$ cat src/rtl/spi_pkg.sv
// Shared types and constants for the SPI byte sequencer.
package spi_pkg;

  typedef enum logic [1:0] {
    ST_IDLE   = 2'd0,
    ST_ARM    = 2'd1,
    ST_RUN    = 2'd2,
    ST_FINISH = 2'd3
  } seq_state_e;

  localparam logic [7:0] DEFAULT_FILL_BYTE = 8'hFF;

endpackage

$ cat src/rtl/spi_byte_sequencer_if.sv
// Byte-stream handshakes of the sequencer: TX push side and RX pop side.
interface spi_byte_sequencer_if;

  logic [7:0] s_tx_data;
  logic       s_tx_valid;
  logic       s_tx_ready;
  logic [7:0] m_rx_data;
  logic       m_rx_valid;
  logic       m_rx_ready;

  modport master (
    output s_tx_data, s_tx_valid, m_rx_ready,
    input  s_tx_ready, m_rx_data, m_rx_valid
  );

  modport slave (
    input  s_tx_data, s_tx_valid, m_rx_ready,
    output s_tx_ready, m_rx_data, m_rx_valid
  );

endinterface

$ cat src/rtl/sync_fifo.sv
// 8-bit synchronous first-word-fall-through FIFO with occupancy count.
module sync_fifo #(
  parameter  int DEPTH = 16,
  localparam int AW    = $clog2(DEPTH),
  localparam int CW    = AW + 1
) (
  input  logic          clk,
  input  logic          rst,
  input  logic          push,
  input  logic [7:0]    push_data,
  input  logic          pop,
  output logic [7:0]    pop_data,
  output logic          full,
  output logic          empty,
  output logic [CW-1:0] count
);

  localparam logic [CW-1:0] FULL_COUNT = CW'(DEPTH);

  logic [7:0]    mem_q [DEPTH];
  logic [7:0]    mem_d [DEPTH];
  logic [AW-1:0] wr_ptr_q, wr_ptr_d;
  logic [AW-1:0] rd_ptr_q, rd_ptr_d;
  logic [CW-1:0] count_q, count_d;
  logic          do_push, do_pop;

  // A pop frees a slot in the same cycle, so a full FIFO still takes a push.
  always_comb begin
    do_pop   = pop && (count_q != '0);
    do_push  = push && ((count_q != FULL_COUNT) || do_pop);
    mem_d    = mem_q;
    wr_ptr_d = wr_ptr_q;
    rd_ptr_d = rd_ptr_q;
    count_d  = count_q;
    if (do_push) begin
      mem_d[wr_ptr_q] = push_data;
      wr_ptr_d        = wr_ptr_q + AW'(1);
    end
    if (do_pop) begin
      rd_ptr_d = rd_ptr_q + AW'(1);
    end
    if (do_push && !do_pop) begin
      count_d = count_q + CW'(1);
    end else if (do_pop && !do_push) begin
      count_d = count_q - CW'(1);
    end
  end

  always_ff @(posedge clk) begin
    if (rst) begin
      wr_ptr_q <= '0;
      rd_ptr_q <= '0;
      count_q  <= '0;
    end else begin
      wr_ptr_q <= wr_ptr_d;
      rd_ptr_q <= rd_ptr_d;
      count_q  <= count_d;
    end
  end

  always_ff @(posedge clk) begin
    mem_q <= mem_d;
  end

  assign empty    = (count_q == '0);
  assign full     = (count_q == FULL_COUNT);
  assign count    = count_q;
  assign pop_data = empty ? 8'h00 : mem_q[rd_ptr_q];

endmodule

$ cat src/rtl/spi_byte_sequencer.sv
// Sequences TX FIFO bytes into an SPI physical stage and collects replies.
// Define SPI_SEQ_RX_EN to build the RX FIFO and RX handshake.
module spi_byte_sequencer
  import spi_pkg::*;
#(
  parameter int         FIFO_DEPTH = 16,
  parameter int         LEN_W      = 16,
  parameter logic [7:0] FILL_BYTE  = DEFAULT_FILL_BYTE
) (
  input  logic                 clk,
  input  logic                 rst,
  input  logic                 start,
  input  logic [LEN_W-1:0]     xfer_len,
  output logic                 busy,
  output logic                 done,
  spi_byte_sequencer_if.slave  bus,
  output logic                 tx_underrun,
  output logic                 rx_overflow,
  input  logic                 clear_flags,
  output logic                 phy_ena,
  output logic [7:0]           phy_data_in,
  input  logic                 phy_new_byte,
  input  logic                 phy_system_idle,
  input  logic [7:0]           phy_data_out
);

  localparam int CW = $clog2(FIFO_DEPTH) + 1;

  seq_state_e       state_q, state_d;
  logic [LEN_W-1:0] remaining_q, remaining_d;
  logic             phy_ena_q, phy_ena_d;
  logic [7:0]       phy_data_q, phy_data_d;
  logic             from_fifo_q, from_fifo_d;
  logic             reload_q, reload_d;
  logic             done_q, done_d;
  logic             underrun_q, underrun_d;
  logic             tx_push, tx_pop, tx_full, tx_empty;
  logic [7:0]       tx_head, head_or_fill;
  logic [CW-1:0]    tx_count;
  logic             rx_capture, underrun_event;

  sync_fifo #(.DEPTH(FIFO_DEPTH)) u_tx_fifo (
    .clk       (clk),
    .rst       (rst),
    .push      (tx_push),
    .push_data (bus.s_tx_data),
    .pop       (tx_pop),
    .pop_data  (tx_head),
    .full      (tx_full),
    .empty     (tx_empty),
    .count     (tx_count)
  );

  assign bus.s_tx_ready = !tx_full;
  assign tx_push        = bus.s_tx_valid && !tx_full;
  assign head_or_fill   = tx_empty ? FILL_BYTE : tx_head;

  // The byte on phy_data_in is registered and only refreshed the cycle after a
  // phy_new_byte; from_fifo_q remembers whether it was a real TX byte, so the
  // pop or underrun decision matches what the phy actually shifted out.
  always_comb begin
    state_d        = state_q;
    remaining_d    = remaining_q;
    phy_ena_d      = phy_ena_q;
    phy_data_d     = phy_data_q;
    from_fifo_d    = from_fifo_q;
    reload_d       = 1'b0;
    done_d         = 1'b0;
    tx_pop         = 1'b0;
    rx_capture     = 1'b0;
    underrun_event = 1'b0;
    unique case (state_q)
      ST_IDLE: begin
        phy_ena_d   = 1'b0;
        phy_data_d  = 8'h00;
        from_fifo_d = 1'b0;
        if (start) begin
          if (xfer_len == '0) begin
            done_d = 1'b1;
          end else begin
            remaining_d = xfer_len;
            state_d     = ST_ARM;
          end
        end
      end
      ST_ARM: begin
        if (phy_system_idle) begin
          phy_ena_d   = 1'b1;
          phy_data_d  = head_or_fill;
          from_fifo_d = !tx_empty;
          state_d     = ST_RUN;
        end
      end
      ST_RUN: begin
        if (reload_q) begin
          phy_data_d  = head_or_fill;
          from_fifo_d = !tx_empty;
        end
        if (phy_new_byte) begin
          rx_capture     = 1'b1;
          tx_pop         = from_fifo_q;
          underrun_event = !from_fifo_q;
          if (remaining_q != '0) begin
            remaining_d = remaining_q - LEN_W'(1);
          end
          if (remaining_q <= LEN_W'(1)) begin
            phy_ena_d = 1'b0;
            state_d   = ST_FINISH;
          end else begin
            reload_d = 1'b1;
          end
        end
      end
      ST_FINISH: begin
        if (phy_system_idle) begin
          done_d      = 1'b1;
          phy_data_d  = 8'h00;
          from_fifo_d = 1'b0;
          state_d     = ST_IDLE;
        end
      end
      default: state_d = ST_IDLE;
    endcase
    underrun_d = (underrun_q && !clear_flags) || underrun_event;
  end

  always_ff @(posedge clk) begin
    if (rst) begin
      state_q     <= ST_IDLE;
      remaining_q <= '0;
      phy_ena_q   <= 1'b0;
      phy_data_q  <= 8'h00;
      from_fifo_q <= 1'b0;
      reload_q    <= 1'b0;
      done_q      <= 1'b0;
      underrun_q  <= 1'b0;
    end else begin
      state_q     <= state_d;
      remaining_q <= remaining_d;
      phy_ena_q   <= phy_ena_d;
      phy_data_q  <= phy_data_d;
      from_fifo_q <= from_fifo_d;
      reload_q    <= reload_d;
      done_q      <= done_d;
      underrun_q  <= underrun_d;
    end
  end

  assign busy        = (state_q != ST_IDLE);
  assign done        = done_q;
  assign phy_ena     = phy_ena_q;
  assign phy_data_in = phy_data_q;
  assign tx_underrun = underrun_q;

`ifdef SPI_SEQ_RX_EN
  logic          rx_pop, rx_full, rx_empty;
  logic [7:0]    rx_data;
  logic [CW-1:0] rx_count;
  logic          overflow_q, overflow_d;
  logic          unused_bits;

  sync_fifo #(.DEPTH(FIFO_DEPTH)) u_rx_fifo (
    .clk       (clk),
    .rst       (rst),
    .push      (rx_capture),
    .push_data (phy_data_out),
    .pop       (rx_pop),
    .pop_data  (rx_data),
    .full      (rx_full),
    .empty     (rx_empty),
    .count     (rx_count)
  );

  assign rx_pop         = !rx_empty && bus.m_rx_ready;
  assign bus.m_rx_valid = !rx_empty;
  assign bus.m_rx_data  = rx_data;

  always_comb begin
    overflow_d = (overflow_q && !clear_flags) || (rx_capture && rx_full && !rx_pop);
  end

  always_ff @(posedge clk) begin
    if (rst) begin
      overflow_q <= 1'b0;
    end else begin
      overflow_q <= overflow_d;
    end
  end

  assign rx_overflow = overflow_q;
  assign unused_bits = ^{tx_count, rx_count};
`else
  logic unused_bits;

  assign bus.m_rx_valid = 1'b0;
  assign bus.m_rx_data  = 8'h00;
  assign rx_overflow    = 1'b0;
  assign unused_bits    = ^{tx_count, phy_data_out, bus.m_rx_ready, rx_capture};
`endif

endmodule
$ cat src/flat_wrapper.sv
// flat-port wrapper written by rule: the top's interface ports become plain ports
module spi_byte_sequencer_flat import spi_pkg::*;
#(
  parameter int         FIFO_DEPTH = 16,
  parameter int         LEN_W      = 16,
  parameter logic [7:0] FILL_BYTE  = DEFAULT_FILL_BYTE
)
  (clk, rst, start, xfer_len, busy, done, tx_underrun, rx_overflow, clear_flags, phy_ena, phy_data_in, phy_new_byte, phy_system_idle, phy_data_out, bus_s_tx_data, bus_s_tx_valid, bus_m_rx_ready, bus_s_tx_ready, bus_m_rx_data, bus_m_rx_valid);
  spi_byte_sequencer_if bus_i ();
  input  logic clk;
  input  logic rst;
  input  logic start;
  input  logic [LEN_W-1:0] xfer_len;
  output logic busy;
  output logic done;
  output logic tx_underrun;
  output logic rx_overflow;
  input  logic clear_flags;
  output logic phy_ena;
  output logic [7:0] phy_data_in;
  input  logic phy_new_byte;
  input  logic phy_system_idle;
  input  logic [7:0] phy_data_out;
  input wire logic [$bits(bus_i.s_tx_data)-1:0] bus_s_tx_data;
  input wire logic [$bits(bus_i.s_tx_valid)-1:0] bus_s_tx_valid;
  input wire logic [$bits(bus_i.m_rx_ready)-1:0] bus_m_rx_ready;
  output wire logic [$bits(bus_i.s_tx_ready)-1:0] bus_s_tx_ready;
  output wire logic [$bits(bus_i.m_rx_data)-1:0] bus_m_rx_data;
  output wire logic [$bits(bus_i.m_rx_valid)-1:0] bus_m_rx_valid;
  assign bus_i.s_tx_data = bus_s_tx_data;
  assign bus_i.s_tx_valid = bus_s_tx_valid;
  assign bus_i.m_rx_ready = bus_m_rx_ready;
  assign bus_s_tx_ready = bus_i.s_tx_ready;
  assign bus_m_rx_data = bus_i.m_rx_data;
  assign bus_m_rx_valid = bus_i.m_rx_valid;
  spi_byte_sequencer #(.FIFO_DEPTH(FIFO_DEPTH), .LEN_W(LEN_W), .FILL_BYTE(FILL_BYTE)) u_core (.clk(clk), .rst(rst), .start(start), .xfer_len(xfer_len), .busy(busy), .done(done), .bus(bus_i), .tx_underrun(tx_underrun), .rx_overflow(rx_overflow), .clear_flags(clear_flags), .phy_ena(phy_ena), .phy_data_in(phy_data_in), .phy_new_byte(phy_new_byte), .phy_system_idle(phy_system_idle), .phy_data_out(phy_data_out));
endmodule
$ cat config.mk
export PLATFORM = asap7
export DESIGN_NAME = spi_byte_sequencer_flat
export DESIGN_NICKNAME = d
export VERILOG_FILES = /design/src/rtl/spi_pkg.sv /design/src/rtl/spi_byte_sequencer_if.sv /design/src/rtl/sync_fifo.sv /design/src/rtl/spi_byte_sequencer.sv /design/src/flat_wrapper.sv
export SDC_FILE = /design/constraint.sdc
export NUM_CORES = 1
export LEC_CHECK = 0
export BUFFER_PORTS_ARGS = -buffer_cell BUFx2_ASAP7_75t_R
export CAP_MARGIN = 40
export CORE_ASPECT_RATIO = 0.8
export CORE_UTILIZATION = 55
export CORNER = BC
export CTS_CLUSTER_DIAMETER = 10
export DETAILED_ROUTE_END_ITERATION = 10
export GPL_ROUTABILITY_DRIVEN = 0
export GPL_TIMING_DRIVEN = 0
export PLACE_DENSITY_LB_ADDON = 0.1
export SKIP_LAST_GASP = 1
export SYNTH_ARGS = -nofsm -noshare
export SYNTH_HDL_FRONTEND = slang
export SYNTH_HIERARCHICAL = 1
export SYNTH_MINIMUM_KEEP_SIZE = 0
export SYNTH_SLANG_ARGS = --single-unit
$ cat constraint.sdc
# times in ps, capacitances in fF
create_clock -name clk -period 330 [get_ports clk]
set_input_delay 49.5 -clock clk [delete_from_list [all_inputs] [get_ports clk]]
set_output_delay 49.5 -clock clk [all_outputs]
set_load 1 [all_outputs]
==> results.toml <==
[floorplan]
start_util_pct = 55.9
core_um2 = 221
die-width_um = 18.8
io_pins = 63
dieArea_um2 = 289
rows = 49
die_h_um = 15.4

[clock_tree]
cts_made_buffers = 17
cts_tree = "done"
cts_buffer_depth = 2
clock_latency_ps = 64
cts-root-buf = "BUFx4"
htreeDepth = 4
clk_transition_reported_paths_ps = 14
clock-sinks = 172

[critical_path]
regToRegEndpoint = "u_core/u_tx_fifo/count[3]$_SDFFE_PP0P_"
worstSetupStartpoint = "u_core/state_q[1]$_SDFFE_PP0P_"
criticalPathCategory = "flop to flop"
crit_fanout = 10
r2r-start = "u_core/state_q[1]$_SDFFE_PP0P_"
r2r_setup_slack_ps = 12
reg2reg_depth = 12
crit_required_ps = 386
critPathLaunchType = "flop"
crit_arrival_ps = 374
cp-end-kind = "flop"

[timing]
relSlewSlack_pct = 68.0
rsz0062_at_grt = "false"
worst_hold_slack_ps = 8.80
drv_slew = 0
min_period_ps = 318
fin_crit_sh_pct = 96.4
layout_setup_ws_ps = 12.0
worst_pin_slew_ps = 102
final-hold-violation-count = 0
setup_viol = 0
max_freq_mhz = 3140
fin_skew_ps = 6.06

[finish]
ff_latch_area_um2 = 50.2
nFillCells = 1241
n_antenna_cell = 0
multi_input_area_um2 = 66.4
drive_above_1_share_pct = 34.3
synthToLayoutAreaGrowth_pct = 10.2
final_nets = 1075

[drt]
final_antenna_net_count = 0
route.vias.total = 8730
avgRoutedWirePerCell_um = 2.33
drc = 0
viasPerCell = 7.62
wl_um = 2670
first_pass_iters = 4
first_iter_violations = 252

[hold_path]
hold_class = "input pin to flop"
min_from = "bus_s_tx_data[7]"
hold_end = "u_core/u_tx_fifo/mem_q[15]$_DFFE_PP_"
hold-path-cell-count = 2

[synth]
syn_area_um2 = 124
synth_cells = 957
syn_avg_cell_area_um2 = 0.129
yosys_warnings = 34

[power_and_ir_drop]
power_uw = 2220
p_int_uw = 1640
power.leakage_uw = 0.0910
swShare_pct = 26.2
p_per_area_mw_per_mm2 = 16300
pwr-share-comb_pct = 20.3
pwr-share-clk_pct = 33.8
ir_drop_uv = 4870
switchingPower_uw = 582
seq_power_share_pct = 45.9

[flow_run]
maxCapViolations = 0

[grt]
grt_max_degree = 17
gr-total-overflow = 0
grt_pass1_vias = 7787
grt_pass1_wl_um = 4050
track_usage_pct = 11.2

[placement]
post-place-ws_ps = -25.0
dp_hpwl_um = 1940
port_buffers = 43

[status]
status = "completed"
[registers in the layout, indices dropped and copies added (netlist names)]
| register | cells |
|---|---|
| u_core/u_tx_fifo/wr_ptr_q | 4 |
| u_core/phy_data_in | 8 |
| u_core/u_tx_fifo/count | 5 |
| u_core/phy_ena | 1 |
| u_core/done | 1 |
| u_core/tx_underrun | 1 |
| u_core/reload_q | 1 |
| u_core/u_tx_fifo/mem_q | 128 |
| u_core/state_q | 2 |
| u_core/from_fifo_q | 1 |
| u_core/u_tx_fifo/rd_ptr_q | 4 |
| u_core/remaining_q | 16 |
[stage by stage]
step	cell area [µm²]	instances	TNS, ps	util [%]
floorplan	124	966	0	-
global placement	130	1107	-288	58.8
detailed placement	130	1107	-313	58.8
CTS	136	1144	0	61.5
global route	136	1145	0	61.6
finish	136	1145	0	61.6
[worst max-delay path by stage]
stage | endpoint | slack (ps)
floorplan | u_core/u_tx_fifo/count[3]$_SDFFE_PP0P_ | 4
global placement | u_core/u_tx_fifo/count[3]$_SDFFE_PP0P_ | -25
detailed placement | u_core/u_tx_fifo/count[3]$_SDFFE_PP0P_ | -25
CTS | u_core/u_tx_fifo/count[3]$_SDFFE_PP0P_ | 1
global route | u_core/u_tx_fifo/count[3]$_SDFFE_PP0P_ | 2
finish | u_core/u_tx_fifo/count[3]$_SDFFE_PP0P_ | 12
[power by group through the flow]
stage               logic, µW  clock network [µW]  registers (µW)
floorplan                 384                   0            1040
global placement          442                   0            1050
global route              469                 776            1020
detailed placement        445                   0            1040
finish                    451                 749            1020
CTS                       448                 754            1020
[routing by layer]
layer / wire [µm] / vias up / track usage (%)
M5: 48 / 0 / 2.09
M6: 0 / 0 / 0
M4: 305 / 52 / 3.68
M7: 0 / - / 0
M1: - / 3431 / -
M2: 1130 / 4712 / 29.2
M3: 1180 / 535 / 20.2
[critical path: stages (launching register included)]
cell and delay, ps:
DFFHQNx2 50, INVx2 20, AND2x2 20, BUFx2 23
AND3x2 31, NOR2x1 12, AO21x1 30, NOR2x1 18
FAx1 21, OR4x1 29, OA31x2 20, XNOR2x2 20
AND2x2 14
[repair_timing]
action                                  4_1_cts  5_1_grt
endpoints found under the setup margin       24       17
gates resized for setup                       1        1
hold endpoints to repair                      2        0
hold buffers                                  2        0
setup buffers                                 3        1
[layout by cell type, fill, tap and decap left out, types with 5 or more instances in the layout]
cell type / count
DFFHQNx1: 171
AO21x1: 168
NOR2x1: 116
BUFx2: 110
AND2x2: 83
NAND2x1: 55
INVx1: 47
OA21x2: 47
OA211x2: 32
AND3x1: 21
OR2x2: 19
BUFx10: 16
AOI211x1: 14
AO32x1: 12
AND4x1: 12
AO22x1: 11
OR4x1: 10
OR3x1: 10
TIELOx1: 10
AOI22x1: 10
XNOR2x2: 7
AOI21x1: 6
AOI221x1: 6
BUFx3: 5
[layout make-up]
class                   instances  area share (%)
clock inverters                 6           0.374
plain buffers                  67            3.74
inverters                      48            1.55
well taps                      98            2.10
multi-input cells             669            48.6
repair buffers                 49            2.70
flip-flops and latches        172            36.8
clock buffers                  26            3.78
tie cells                      10           0.321
No activity file was read; power rests on OpenSTA's default activity.
